## src/rtl/cpu_pkg.sv

```systemverilog
// rtl/cpu_pkg.sv - shared encodings and FSM state type for the 4-bit CPU sequencer
package cpu_pkg;
    localparam int REG_IDX_W = 2;

    localparam logic [1:0] CLS_ALU = 2'b00;
    localparam logic [1:0] CLS_LDI = 2'b01;
    localparam logic [1:0] CLS_JMP = 2'b10;
    localparam logic [1:0] CLS_SYS = 2'b11;

    localparam logic [1:0] ALU_ADD = 2'b00;
    localparam logic [1:0] ALU_OR  = 2'b01;
    localparam logic [1:0] ALU_XOR = 2'b10;
    localparam logic [1:0] ALU_NOT = 2'b11;

    localparam logic [1:0] SYS_JZ   = 2'b00;
    localparam logic [1:0] SYS_HALT = 2'b01;

    typedef enum logic [2:0] {
        S_FETCH,
        S_DECODE,
        S_EXECUTE,
        S_WRITEBACK,
        S_HALT
`ifdef CPU_CONTROL_SINGLE_STEP_EN
        , S_PAUSE
`endif
    } state_t;
endpackage

```

## src/rtl/cpu_regfile.sv

```systemverilog
// rtl/cpu_regfile.sv - 4x4-bit register file, one write port, rd/rs/dbg read ports
module cpu_regfile
    import cpu_pkg::*;
(
    input  logic                 clk,
    input  logic                 reset,
    input  logic                 we,
    input  logic [REG_IDX_W-1:0] waddr,
    input  logic [3:0]           wdata,
    input  logic [REG_IDX_W-1:0] rd_addr,
    input  logic [REG_IDX_W-1:0] rs_addr,
    input  logic [REG_IDX_W-1:0] dbg_addr,
    output logic [3:0]           rd_data,
    output logic [3:0]           rs_data,
    output logic [3:0]           dbg_data
);
    logic [3:0] regs [4];

    always_ff @(posedge clk) begin
        if (reset) begin
            for (int i = 0; i < 4; i++) regs[i] <= '0;
        end else if (we) begin
            regs[waddr] <= wdata;
        end
    end

    assign rd_data  = regs[rd_addr];
    assign rs_data  = regs[rs_addr];
    assign dbg_data = regs[dbg_addr];
endmodule

```

## src/rtl/cpu_control.sv

```systemverilog
// rtl/cpu_control.sv - multi-cycle fetch/decode/execute/writeback sequencer; CPU_CONTROL_SINGLE_STEP_EN adds step input and PAUSE
module cpu_control
    import cpu_pkg::*;
#(
    parameter int              PC_W     = 4,
    parameter logic [PC_W-1:0] RESET_PC = '0
) (
    input  logic            clk,
    input  logic            reset,
`ifdef CPU_CONTROL_SINGLE_STEP_EN
    input  logic            step,
`endif
    output logic            imem_req,
    output logic [PC_W-1:0] imem_addr,
    input  logic            imem_valid,
    input  logic [7:0]      imem_data,
    output logic [3:0]      alu_a,
    output logic [3:0]      alu_b,
    output logic [1:0]      alu_control,
    input  logic [3:0]      alu_result,
    output logic            zero,
    output logic            halted,
    output logic [PC_W-1:0] pc,
    input  logic [1:0]      dbg_sel,
    output logic [3:0]      dbg_data
);
    state_t state, state_next;
    logic                 req_next;
    logic [7:0]           ir;
    logic [3:0]           result;
    logic [1:0]           cls, sub;
    logic [REG_IDX_W-1:0] rd_idx, rs_idx;
    logic [3:0]           rd_data, rs_data;
    logic                 rf_we, fetch_accept;

    assign cls    = ir[7:6];
    assign sub    = ir[5:4];
    // LDI carries its destination in the op field; ALU keeps it in [3:2]
    assign rd_idx = (cls == CLS_LDI) ? ir[5:4] : ir[3:2];
    assign rs_idx = ir[1:0];
    assign rf_we  = (state == S_WRITEBACK) && (cls == CLS_ALU || cls == CLS_LDI);
    assign fetch_accept = (state == S_FETCH) && imem_req && imem_valid;

    assign imem_addr = pc;
    assign halted    = (state == S_HALT);

    cpu_regfile u_regfile (
        .clk      (clk),
        .reset    (reset),
        .we       (rf_we),
        .waddr    (rd_idx),
        .wdata    (result),
        .rd_addr  (rd_idx),
        .rs_addr  (rs_idx),
        .dbg_addr (dbg_sel),
        .rd_data  (rd_data),
        .rs_data  (rs_data),
        .dbg_data (dbg_data)
    );

    always_ff @(posedge clk) begin
        if (reset) begin
            state    <= S_FETCH;
            imem_req <= 1'b0;
        end else begin
            state    <= state_next;
            imem_req <= req_next;
        end
    end

    // imem_req is registered, so it is raised on entry to FETCH and dropped after acceptance
    always_comb begin
        state_next = state;
        req_next   = imem_req;
        case (state)
            S_FETCH: begin
                if (fetch_accept) begin
                    state_next = S_DECODE;
                    req_next   = 1'b0;
                end else begin
                    req_next   = 1'b1;
                end
            end
            S_DECODE:  state_next = S_EXECUTE;
            S_EXECUTE: state_next = (cls == CLS_SYS && sub == SYS_HALT) ? S_HALT : S_WRITEBACK;
`ifdef CPU_CONTROL_SINGLE_STEP_EN
            S_WRITEBACK: state_next = S_PAUSE;
            S_PAUSE: begin
                if (step) begin
                    state_next = S_FETCH;
                    req_next   = 1'b1;
                end
            end
`else
            S_WRITEBACK: begin
                state_next = S_FETCH;
                req_next   = 1'b1;
            end
`endif
            S_HALT:  req_next = 1'b0;
            default: begin
                state_next = S_FETCH;
                req_next   = 1'b0;
            end
        endcase
    end

    always_ff @(posedge clk) begin
        if (reset) begin
            pc          <= RESET_PC;
            ir          <= '0;
            result      <= '0;
            zero        <= 1'b0;
            alu_a       <= '0;
            alu_b       <= '0;
            alu_control <= ALU_ADD;
        end else begin
            case (state)
                S_FETCH: begin
                    if (fetch_accept) begin
                        ir <= imem_data;
                        pc <= pc + PC_W'(1);
                    end
                end
                S_DECODE: begin
                    alu_a       <= rd_data;
                    alu_b       <= rs_data;
                    alu_control <= (cls == CLS_ALU) ? ir[5:4] : ALU_ADD;
                end
                S_EXECUTE: begin
                    case (cls)
                        CLS_ALU: result <= alu_result;
                        CLS_LDI: result <= ir[3:0];
                        CLS_JMP: pc <= PC_W'(ir[3:0]);
                        default: if (sub == SYS_JZ && zero) pc <= PC_W'(ir[3:0]);
                    endcase
                end
                S_WRITEBACK: if (rf_we) zero <= (result == 4'd0);
                default: ;
            endcase
        end
    end
endmodule
```

## config.mk

```make
export PLATFORM = asap7
export DESIGN_NAME = cpu_control
export DESIGN_NICKNAME = d
export VERILOG_FILES = /design/src/rtl/cpu_pkg.sv /design/src/rtl/cpu_regfile.sv /design/src/rtl/cpu_control.sv
export SDC_FILE = /design/constraint.sdc
export NUM_CORES = 1
export LEC_CHECK = 0
export BUFFER_PORTS_ARGS = -buffer_cell BUFx2_ASAP7_75t_R
export CAP_MARGIN = 25
export CORE_UTILIZATION = 50
export CORNER = TC
export DETAILED_ROUTE_END_ITERATION = 10
export GPL_TIMING_DRIVEN = 0
export HOLD_SLACK_MARGIN = 2.0
export PLACE_DENSITY = 0.72
export SYNTH_ARGS = -nofsm -noshare
export SYNTH_HDL_FRONTEND = slang
export SYNTH_SLANG_ARGS = --single-unit
```

## constraint.sdc

```tcl
# times in ps, capacitances in fF
create_clock -name clk -period 500 [get_ports clk]
set_input_delay 25 -clock clk [delete_from_list [all_inputs] [get_ports clk]]
set_output_delay 25 -clock clk [all_outputs]
set_load 2 [all_outputs]
```

==> results of run 1 <==
power by group:
| group | internal, uW | switching [uW] |
|---|---|---|
| clock | 32.5 | 40.1 |
| sequential | 121 | 6.08 |
| combinational | 35.3 | 41.8 |
per-stage QoR:
stage | util [%] | area, um^2
floorplan | - | 39.6
global placement | 58.0 | 44.4
detailed placement | 58.0 | 44.4
CTS | 60.3 | 46.1
global route | 60.3 | 46.1
finish | 60.3 | 46.1
worst max-delay path by stage:
| stage | from | endpoint | slack, ps | cells after the start |
|---|---|---|---|---|
| after global routing | ir[6]$_SDFFE_PP0P_ | alu_a[3]$_SDFFE_PP0P_ | 214 | 6 |
| final | ir[6]$_SDFFE_PP0P_ | alu_a[0]$_SDFFE_PP0P_ | 225 | 6 |
| after CTS | ir[6]$_SDFFE_PP0P_ | alu_a[3]$_SDFFE_PP0P_ | 228 | 6 |
| after detailed placement | ir[6]$_SDFFE_PP0P_ | alu_a[0]$_SDFFE_PP0P_ | 236 | 6 |
| after global placement | ir[6]$_SDFFE_PP0P_ | alu_a[0]$_SDFFE_PP0P_ | 236 | 6 |
| after floorplan | ir[7]$_SDFFE_PP0P_ | u_regfile.regs[3][0]$_DFFE_PP_ | 253 | 5 |
kinds of logic after synthesis:
logic type / synth area share (%)
flip-flops: 34.6
AND/OR/NAND/NOR: 20.9
AO/OA/AOI/OAI: 34.9
buffers and inverters: 9.54
area by class of cell:
cell class,count,area [um^2],area share (%)
sequential,47,13.7,29.7
tap,64,1.87,4.05
buffer,26,2.16,4.68
clock buffer,6,0.802,1.74
clock inverter,2,0.394,0.853
inverter,35,1.62,3.51
timing repair buffer,48,3.50,7.59
multi-input combinational,216,22.1,47.9
placed cells by master (no fill, tap or decap), drive strengths merged, types with 2 or more instances in the layout:
cell type | synthesis | final
OAI22 | 4 | 4
OR4 | 2 | 2
AOI221 | 4 | 4
BUF | 26 | 80
AOI211 | 4 | 4
OR5 | 5 | 5
AO32 | 5 | 5
NOR2 | 18 | 18
AND2 | 6 | 6
DFFHQN | 47 | 47
AO21 | 43 | 43
NAND2 | 29 | 29
OR2 | 13 | 13
AND3 | 11 | 11
OA21 | 17 | 17
OA211 | 28 | 28
OR3 | 6 | 6
OAI21 | 17 | 17
INV | 35 | 36
registers in the layout (all words and copies together) (netlist names):
| name | count |
|---|---|
| alu_a | 4 |
| alu_b | 4 |
| alu_control | 2 |
| imem_addr | 4 |
| imem_req | 1 |
| ir | 8 |
| result | 4 |
| state | 3 |
| u_regfile.regs | 16 |
| zero | 1 |
metal layers:
| metal | global-route usage (%) | up-vias |
|---|---|---|
| M4 | 2.74 | 18 |
| M6 | 0 | 0 |
| M5 | 2.26 | 0 |
| M2 | 19.9 | 1614 |
| M7 | 0 | - |
| M3 | 17.1 | 148 |
| M1 | - | 1241 |
worst min-delay path, cell delays in order:
cell and delay [ps]:
BUFx2 16, NAND2x1 10, OA211x2 23, AOI211x1 9
repair_timing:
action,CTS,global route
hold buffers,8,0
gates resized for setup,0,0
setup buffers,0,0
hold endpoints to repair,8,0
==> impl_results.md, run 1 <==
- Outcome: finished, final reports clean
- Synth Cell Area: 39.6 um^2
- Drt wl/cell: approximately 1.9 um
- Post-synth ARST share: 0%
- Pre-Repair DR Iteration Count: 4
- Routed wl M3: just under 400 um
- Final hold violations: 0
- Clock buffer depth: 2
- Placement Rows: 32
- Placed cell count: 428
- Largest net degree at the start of global routing: 17
- Full die area: between 100 and 150 um^2
- Aggregate global routing overflow: 0
- Buf/Inv on CP: 2
- RSZ-0062 raised after global routing: no
- TritonCTS clock tree: built
- CP arrival: 319 ps
- Synth area leaders: DFFHQNx1 (35%), AO21x1 (9.5%), OA211x2 (8.3%), NAND2x1 (6.4%), OAI21x1 (5.0%)
- Fill count: 439
- Post-route ant nets: 0
- Net Count, Synth: around 340
- Clock slew at reported path FFs: 49 ps
- Slowest cell on crit path: DFFHQNx1
- Post-synthesis cell type count: 28
- Share of layout cells above drive strength 1: 39.7%
- Most common flop cell mapped by yosys: DFFHQNx1
- Syn. warnings: 1
- Core area: around 77 um^2
- Worst slack at placement: 236 ps
- Hpwl dp: 631 um
- Tcrit/Tclk final: 55.0%
- Top layer in use: M5
- Root Buffer: BUFx2
- Synth Register Bits: 47
- Critical path startpoint category: register
- M2 WL: 339 um
- Inserted Clock Buffers: 5
- I/O pins: 42
- Vias per std cell: around 7
- Post-route insts no fill: 444
- Vias in the first global route: around 2900
- Die X: 10.9 um
- Worst-Margin Slew: between 60 and 70 ps
- N_diodes: 0
- Reg-to-Reg Start: ir[6]$_SDFFE_PP0P_
- Cells after synthesis: 324
- CP Capture Type: register
- Initial Util: between 50% and 60%
- Worst reg2reg path depth: 6
- Total Routed Length: 831 um
- Setup TNS: 0 ps
- Global-route wire length before repair: 1350 um
- Initial DRC count: 73
- Top delay family on crit path: flip-flops
- Area grow syn2layout: 16.6%
- Commonest cells post-synth: DFFHQNx1 (47), AO21x1 (43), INVx1 (32)
- Max-Cap Viols: 0
- Hold EP: result[0]$_SDFFE_PP0P_
- Final Critical Period: 275 ps
- Hold WC Path Type: in -> reg
- Vias: 3021
- Placer Congestion: ~0.55
- Req. time, crit path: 544 ps
- Fmax: 3630 MHz
- Pwr per Cell Area: 6000 nW/um^2
- # DRC: 0
- Fin. max-slew vios: 0
- Final Setup Violations: 0
- Critical Path Max Stage Delay: about 77 ps
- Register area share after synthesis: 34.6%
- Final Power: 277 uW
- Worst skew pair latency: approximately 60 ps
- Crit Path Class: reg -> reg
- Final net count: 396
- Clk sinks: 47
- Worst Min Path Start: alu_result[0]
- DR WL M4: between 70 and 80 um
- Synth area leader: DFFHQNx1
- Critical-path cell list: INVx1 -> AND3x1 -> NOR2x1 -> BUFx3 -> AO21x1 -> AOI221x1
- Max FO, Critical Path: 10
- Port-buffer cells: 40
- Synth top area share: 34.6%
- VDD IR max: between 1500 and 2000 uV
- Reg2reg end: alu_a[0]$_SDFFE_PP0P_
- Die Ht: 10.9 um
- Hold_ws: between 5 and 6 ps
- Relative max-transition margin: 78.5%
- Final worst-path setup slack: 225 ps
- Min-Delay Path Depth: 4
- LEAKAGE: around 0.044 uW
- Mean Syn Cell Area: about 0.12 um^2
- H-tree depth: 2
- Most common cell in the netlist: DFFHQNx1
- GRT Total Usage: under 10%
- Setup Skew: just over 8 ps
- R2R Setup Slk: 225 ps
(Power assumes the default switching activity.)
==> inputs of run 2 (changes only) <==
Settings changed: PLACE_DENSITY 0.72 to 0.75.
Clock period 500 ps to 220 ps, I/O delays scaled along.
==> run 2 against run 1 <==
The run now ends with setup timing unresolved. Highest routed layer unchanged. Global-route usage increased by 0.67 points. Die area did not move. Worst hold slack got worse by 2.6 ps. Largest cell class unchanged. Combinational power grew to 2.9 times the previous value. Critical path type unchanged. Clock skew down 0.82 ps. Non-clock buffer count grew 46.
==> impl_results.md, run 2 (same netlist as run 1, synthesis figures left out) <==
- Hold WC Path Type: in -> reg
- H-tree depth: 2
- I/O pins: 42
- Switching power: 211 uW
- Placed cell count: 428
- Crit Path Class: reg -> reg
- Critical Path Max Stage Delay: about 64 ps
- Vias in the first global route: 3179
- Setup Skew: 7.29 ps
- Initial DRC count: 80
- Slowest cell on crit path: OR5x1
- DR WL M4: 88 um
- CP Capture Type: register
- Vias per std cell: 6.84
- # DRC: 0
- N_diodes: 0
- Comb pwr share: 34.8%
- Pre-Repair DR Iteration Count: 4
- Share of layout cells above drive strength 1: 49.5%
- Aggregate global routing overflow: 0
- Total internal power: 438 uW
- Final Setup Violations: 37
- Initial Util: 51.7%
- Fmax: 3910 MHz
- GRT Total Usage: 9.32%
- Most common cell after layout, fill and taps aside: BUFx2
- Core area: 76.5 um^2
- Largest reg by FF count: u_regfile.regs
- Die X: 10.9 um
- Clock slew at reported path FFs: around 47 ps
- Tcrit/Tclk final: 116%
- Final hold violations: 0
- TritonCTS clock tree: built
- LEAKAGE: about 0.054 uW
- Full die area: 119 um^2
- Final net count: roughly 440
- Hold_ws: 2.55 ps
- R2R Setup Slk: -36 ps
- Pwr per Cell Area: between 10000 and 15000 nW/um^2
- Final worst-path setup slack: -36.0 ps
- Routed wl M3: 476 um
- Placement Rows: 32
- Post-route ant nets: 0
- Critical path startpoint category: register
- Worst-Margin Slew: between 50 and 60 ps
- Inserted Clock Buffers: 5
- Req. time, crit path: 262 ps
- Most frequent cells in the layout: BUFx2 (77), DFFHQNx1 (45), AO21x1 (43), BUFx3 (34), INVx1 (31)
- Top delay family on crit path: simple AND/OR/NAND/NOR gates
- VDD IR max: ~3500 uV
- Post-route insts no fill: 490
- Clk sinks: 47
- Max-Cap Viols: 0
- Final Critical Period: 256 ps
- Global-route wire length before repair: 1460 um
- Final Util: between 60% and 70%
- Root Buffer: BUFx2
- Placer Congestion: 0.550
- Relative max-transition margin: 82.1%
- Largest register FFs: 16
- Total Routed Length: 925 um
- CP arrival: a little under 300 ps
- RSZ-0062 raised after global routing: yes
- Failing checks: setup timing
- M2 WL: between 300 and 400 um
- Vias: around 3400
- Switching share of power: roughly 32%
- Hpwl dp: 639 um
- Outcome: finished with violations
- Drt wl/cell: 1.89 um
- Die Ht: 10.9 um
- Area grow syn2layout: 29.5%
- Reg power frac: 44.3%
- Clock share of power: 20.8%
- Max FO, Critical Path: 7
- Biggest regs: u_regfile.regs: 16 flops, ir: 8 flops
- Port-buffer cells: 40
- Worst skew pair latency: 59 ps
- Clock buffer depth: 2
- Buf/Inv on CP: 2
- Critical-path cell list: BUFx12 -> INVx5 -> OR4x2 -> OR5x1 -> OAI22x1
- Largest net degree at the start of global routing: 16
- Fin. max-slew vios: 0
[run 2: changes by cell type in the layout (fill, tap and decap cells not counted), moves of 3 or more]
cell	change
AND2x2	-3
AND2x4	+3
AND3x1	-3
BUFx2	+4
BUFx3	+29
BUFx6f	+11
NAND2x1	-5
NAND2x2	+5
[run 2: final timing paths]
check | from | end | cells past startpoint
max | ir[7]$_SDFFE_PP0P_ | u_regfile.regs[3][2]$_DFFE_PP_ | 5
max reg2reg | ir[7]$_SDFFE_PP0P_ | u_regfile.regs[3][2]$_DFFE_PP_ | 5
min reg2reg | u_regfile.regs[3][0]$_DFFE_PP_ | u_regfile.regs[3][0]$_DFFE_PP_ | 1
min | reset | u_regfile.regs[3][0]$_DFFE_PP_ | 4
[run 2: per-stage QoR]
| stage | instance area [um^2] | setup TNS, ps | total power, uW | setup slack [ps] |
|---|---|---|---|---|
| 2_1_floorplan | 40.1 | -286 | 447 | -22.9 |
| 3_3_place_gp | 44.9 | -687 | 477 | -35.8 |
| 3_5_place_dp | 44.9 | -738 | 479 | -37.7 |
| 4_1_cts | 49.9 | -586 | 636 | -36.2 |
| 5_1_grt | 51.2 | -926 | 668 | -42.3 |
| 6_report | 51.2 | -694 | 649 | -36.0 |
[run 2: layout make-up]
| class | count | area [um^2] |
|---|---|---|
| plain buffers | 25 | 2.48 |
| clock buffers | 6 | 0.569 |
| clock inverters | 2 | 0.175 |
| fillers | 405 | 25.3 |
| inverters | 35 | 1.69 |
| multi-input cells | 216 | 22.9 |
| flip-flops and latches | 47 | 13.7 |
| well taps | 64 | 1.87 |
| repair buffers | 95 | 7.81 |
[run 2: tightest hold or removal path: stages]
cell and delay, ps:
BUFx2 16, INVx1 21, OAI21x1 22, OAI22x1 11
[run 2: timing repair]
action | in CTS | in global routing
hold buffers | 20 | 0
resized for setup | 22 | 15
endpoints found under the setup margin | 48 | 46
pin swaps | 13 | 6
setup buffers | 22 | 10
gates cloned | 1 | 3
endpoints found under the hold margin | 12 | 0
[run 2: power groups by stage]
stage               sequential, uW  clock, uW  combinational [uW]
detailed placement             300          0                 179
finish                         288        135                 226
global route                   289        143                 235
floorplan                      298          0                 149
CTS                            287        136                 212
global placement               300          0                 177
[run 2: routing by layer]
metal / GRT usage [%] / vias up / share of wire (%)
M7: 0 / - / 0
M5: 2.05 / 0 / 1.7
M6: 0 / 0 / 0
M2: 21.4 / 1775 / 37
M3: 19.4 / 223 / 51
M1: - / 1333 / -
M4: 2.11 / 20 / 9.5
==> inputs of run 3 (changes only) <==
Settings changed: CELL_PAD_IN_SITES_DETAIL_PLACEMENT from default to 0, CELL_PAD_IN_SITES_GLOBAL_PLACEMENT from default to 2, CORE_UTILIZATION 50 to 33, PLACE_DENSITY 0.75 to default, PLACE_DENSITY_LB_ADDON from default to 0.1.
==> run 3 against run 2 <==
The run still ends with setup timing unresolved. Sequential share of layout area shrank 0.91 points. Maximum frequency grew 2.6%. Register-to-register slack gained 6 ps.
==> impl_results.md, run 3 (same netlist as run 1, synthesis figures left out) <==
- DR WL M4: 64 um
- Routed wl M3: 451 um
- Hpwl dp: slightly above 700 um
- Vias in the first global route: 2950
- Pwr per Cell Area: about 13000 nW/um^2
- Fin. max-slew vios: 0
- Clock buffer depth: 2
- CP arrival: 294 ps
- Tcrit/Tclk final: 113%
- Post-route insts no fill: 509
- GRT Total Usage: ~7.4%
- Clock slew at reported path FFs: 29 ps
- Drt wl/cell: 2.01 um
- Share of layout cells above drive strength 1: 50.8%
- Aggregate global routing overflow: 0
- Slowest cell on crit path: OR5x1
- Post-route ant nets: 0
- Most frequent cells in the layout: BUFx2 (71), DFFHQNx1 (45), AO21x1 (43), BUFx3 (34), INVx1 (29)
- Hold WC Path Type: in -> reg
- Fmax: 4010 MHz
- R2R Setup Slk: -30 ps
- Hold EP: u_regfile.regs[3][1]$_DFFE_PP_
- Final Critical Period: around 250 ps
- Largest reg by FF count: u_regfile.regs
- Critical-path cell list: BUFx12 -> INVx5 -> OR4x2 -> OR5x1 -> OAI22x1
- Biggest regs: u_regfile.regs: 16 flops, ir: 8 flops
- Inserted Clock Buffers: 5
- Initial Util: ~34%
- Global-route wire length before repair: 1530 um
- Worst Min Path Start: reset
- TritonCTS clock tree: built
- Pre-Repair DR Iteration Count: 3
- Final worst-path setup slack: -29.5 ps
- Clk sinks: 47
- Placer Congestion: ~0.54
- H-tree depth: 2
- Final Util: between 40% and 50%
- Failing checks: setup timing
- Reg-to-Reg Start: ir[7]$_SDFFE_PP0P_
- # DRC: 0
- Vias per std cell: ~6.5
- Final hold violations: 0
- Core area: 118 um^2
- Setup Skew: 4.52 ps
- Top delay family on crit path: simple AND/OR/NAND/NOR gates
- Worst-Margin Slew: a little over 80 ps
- Placed cell count: 444
- Root Buffer: BUFx4
- Die X: 13.0 um
- Port-buffer cells: 40
- Largest net degree at the start of global routing: 15
- Min-Delay Path Depth: 4
- Die Ht: around 13 um
- RSZ-0062 raised after global routing: yes
- VDD IR max: 6190 uV
- Crit Path Class: reg -> reg
- N_diodes: 0
- Req. time, crit path: between 200 and 300 ps
- Hold_ws: 7.64 ps
- Critical Path Max Stage Delay: 64 ps
- LEAKAGE: 0.0571 uW
- I/O pins: between 40 and 50
- Max-Cap Viols: 0
- Full die area: 168 um^2
- Area grow syn2layout: 34.0%
- Final net count: 445
- Worst skew pair latency: between 50 and 60 ps
- Worst reg2reg path depth: 5
- Most common cell after layout, fill and taps aside: BUFx2
- Relative max-transition margin: 74.2%
- Max FO, Critical Path: 6
- CP Capture Type: register
- Initial DRC count: 58
- Critical path startpoint category: register
- Total Routed Length: 1020 um
- Vias: 3301
- Outcome: finished with violations
- Largest register FFs: 16
- Placement Rows: 40
- M2 WL: 479 um
- Final Setup Violations: 33
- Buf/Inv on CP: 2
- Reg2reg end: u_regfile.regs[3][3]$_DFFE_PP_
## run 3: changes by cell type in the layout (fill, tap and decap cells not counted), moves of 2 or more
cell / change
INVx1: -2
BUFx2: -6
BUFx4: +5
NAND2x1: -2
BUFx12f: +2
NAND2x2: +2
INVx2: +2
BUFx6f: +3
## run 3: timing repair
item                       4_1_cts  5_1_grt
hold endpoints to repair        12        0
cloned                           0        3
pin swaps                       15       28
setup buffers                   18       17
setup endpoints to repair       47       42
gates resized for setup         16       33
hold buffers                    20        0
## run 3: routing by layer
metal	vias up	global-route usage [%]	share of wire (%)
M3	142	12.9	44
M7	-	0	0
M2	1792	19.7	47
M1	1339	-	-
M4	28	1.82	6.3
M6	0	0	0
M5	0	1.73	2.5
## run 3: cell type report
| type | count | area, um^2 |
|---|---|---|
| plain buffers | 25 | 2.73 |
| clock buffers | 8 | 1.18 |
| fillers | 652 | 64.8 |
| inverters | 35 | 1.72 |
| multi-input cells | 216 | 23.0 |
| flip-flops and latches | 47 | 13.7 |
| well taps | 80 | 2.33 |
| repair buffers | 98 | 8.34 |
## run 3: metrics by stage
stage	setup TNS [ps]	instance area, um^2	worst slack [ps]	total power, uW
6_report	-561	53.0	-29.5	712
5_1_grt	-786	53.0	-33.1	735
3_5_place_dp	-898	45.4	-43.3	483
2_1_floorplan	-286	40.1	-22.9	447
3_3_place_gp	-918	45.4	-42.5	483
4_1_cts	-636	50.3	-29.6	687
## run 3: worst max-delay path by stage
stage                  startpoint                             end  slack [ps]  cells past startpoint
3_3_place_gp   ir[6]$_SDFFE_PP0P_           alu_a[3]$_SDFFE_PP0P_         -43                      6
6_report       ir[7]$_SDFFE_PP0P_  u_regfile.regs[3][3]$_DFFE_PP_         -30                      5
5_1_grt        ir[7]$_SDFFE_PP0P_           alu_a[3]$_SDFFE_PP0P_         -33                      8
2_1_floorplan  ir[7]$_SDFFE_PP0P_  u_regfile.regs[3][0]$_DFFE_PP_         -23                      6
4_1_cts        ir[7]$_SDFFE_PP0P_  u_regfile.regs[3][3]$_DFFE_PP_         -30                      5
3_5_place_dp   ir[6]$_SDFFE_PP0P_           alu_a[3]$_SDFFE_PP0P_         -43                      6
## run 3: tightest hold or removal path, cell delays in order
cell and delay (ps):
BUFx2 16, INVx1 23, OAI21x1 22, OAI22x1 11
## run 3: report_power, final
| group | internal, uW | switching (uW) | total [uW] |
|---|---|---|---|
| combinational | 121 | 113 | 233 |
| sequential | 276 | 13.5 | 290 |
| clock | 103 | 86.3 | 189 |
| total | 500 | 213 | 712 |
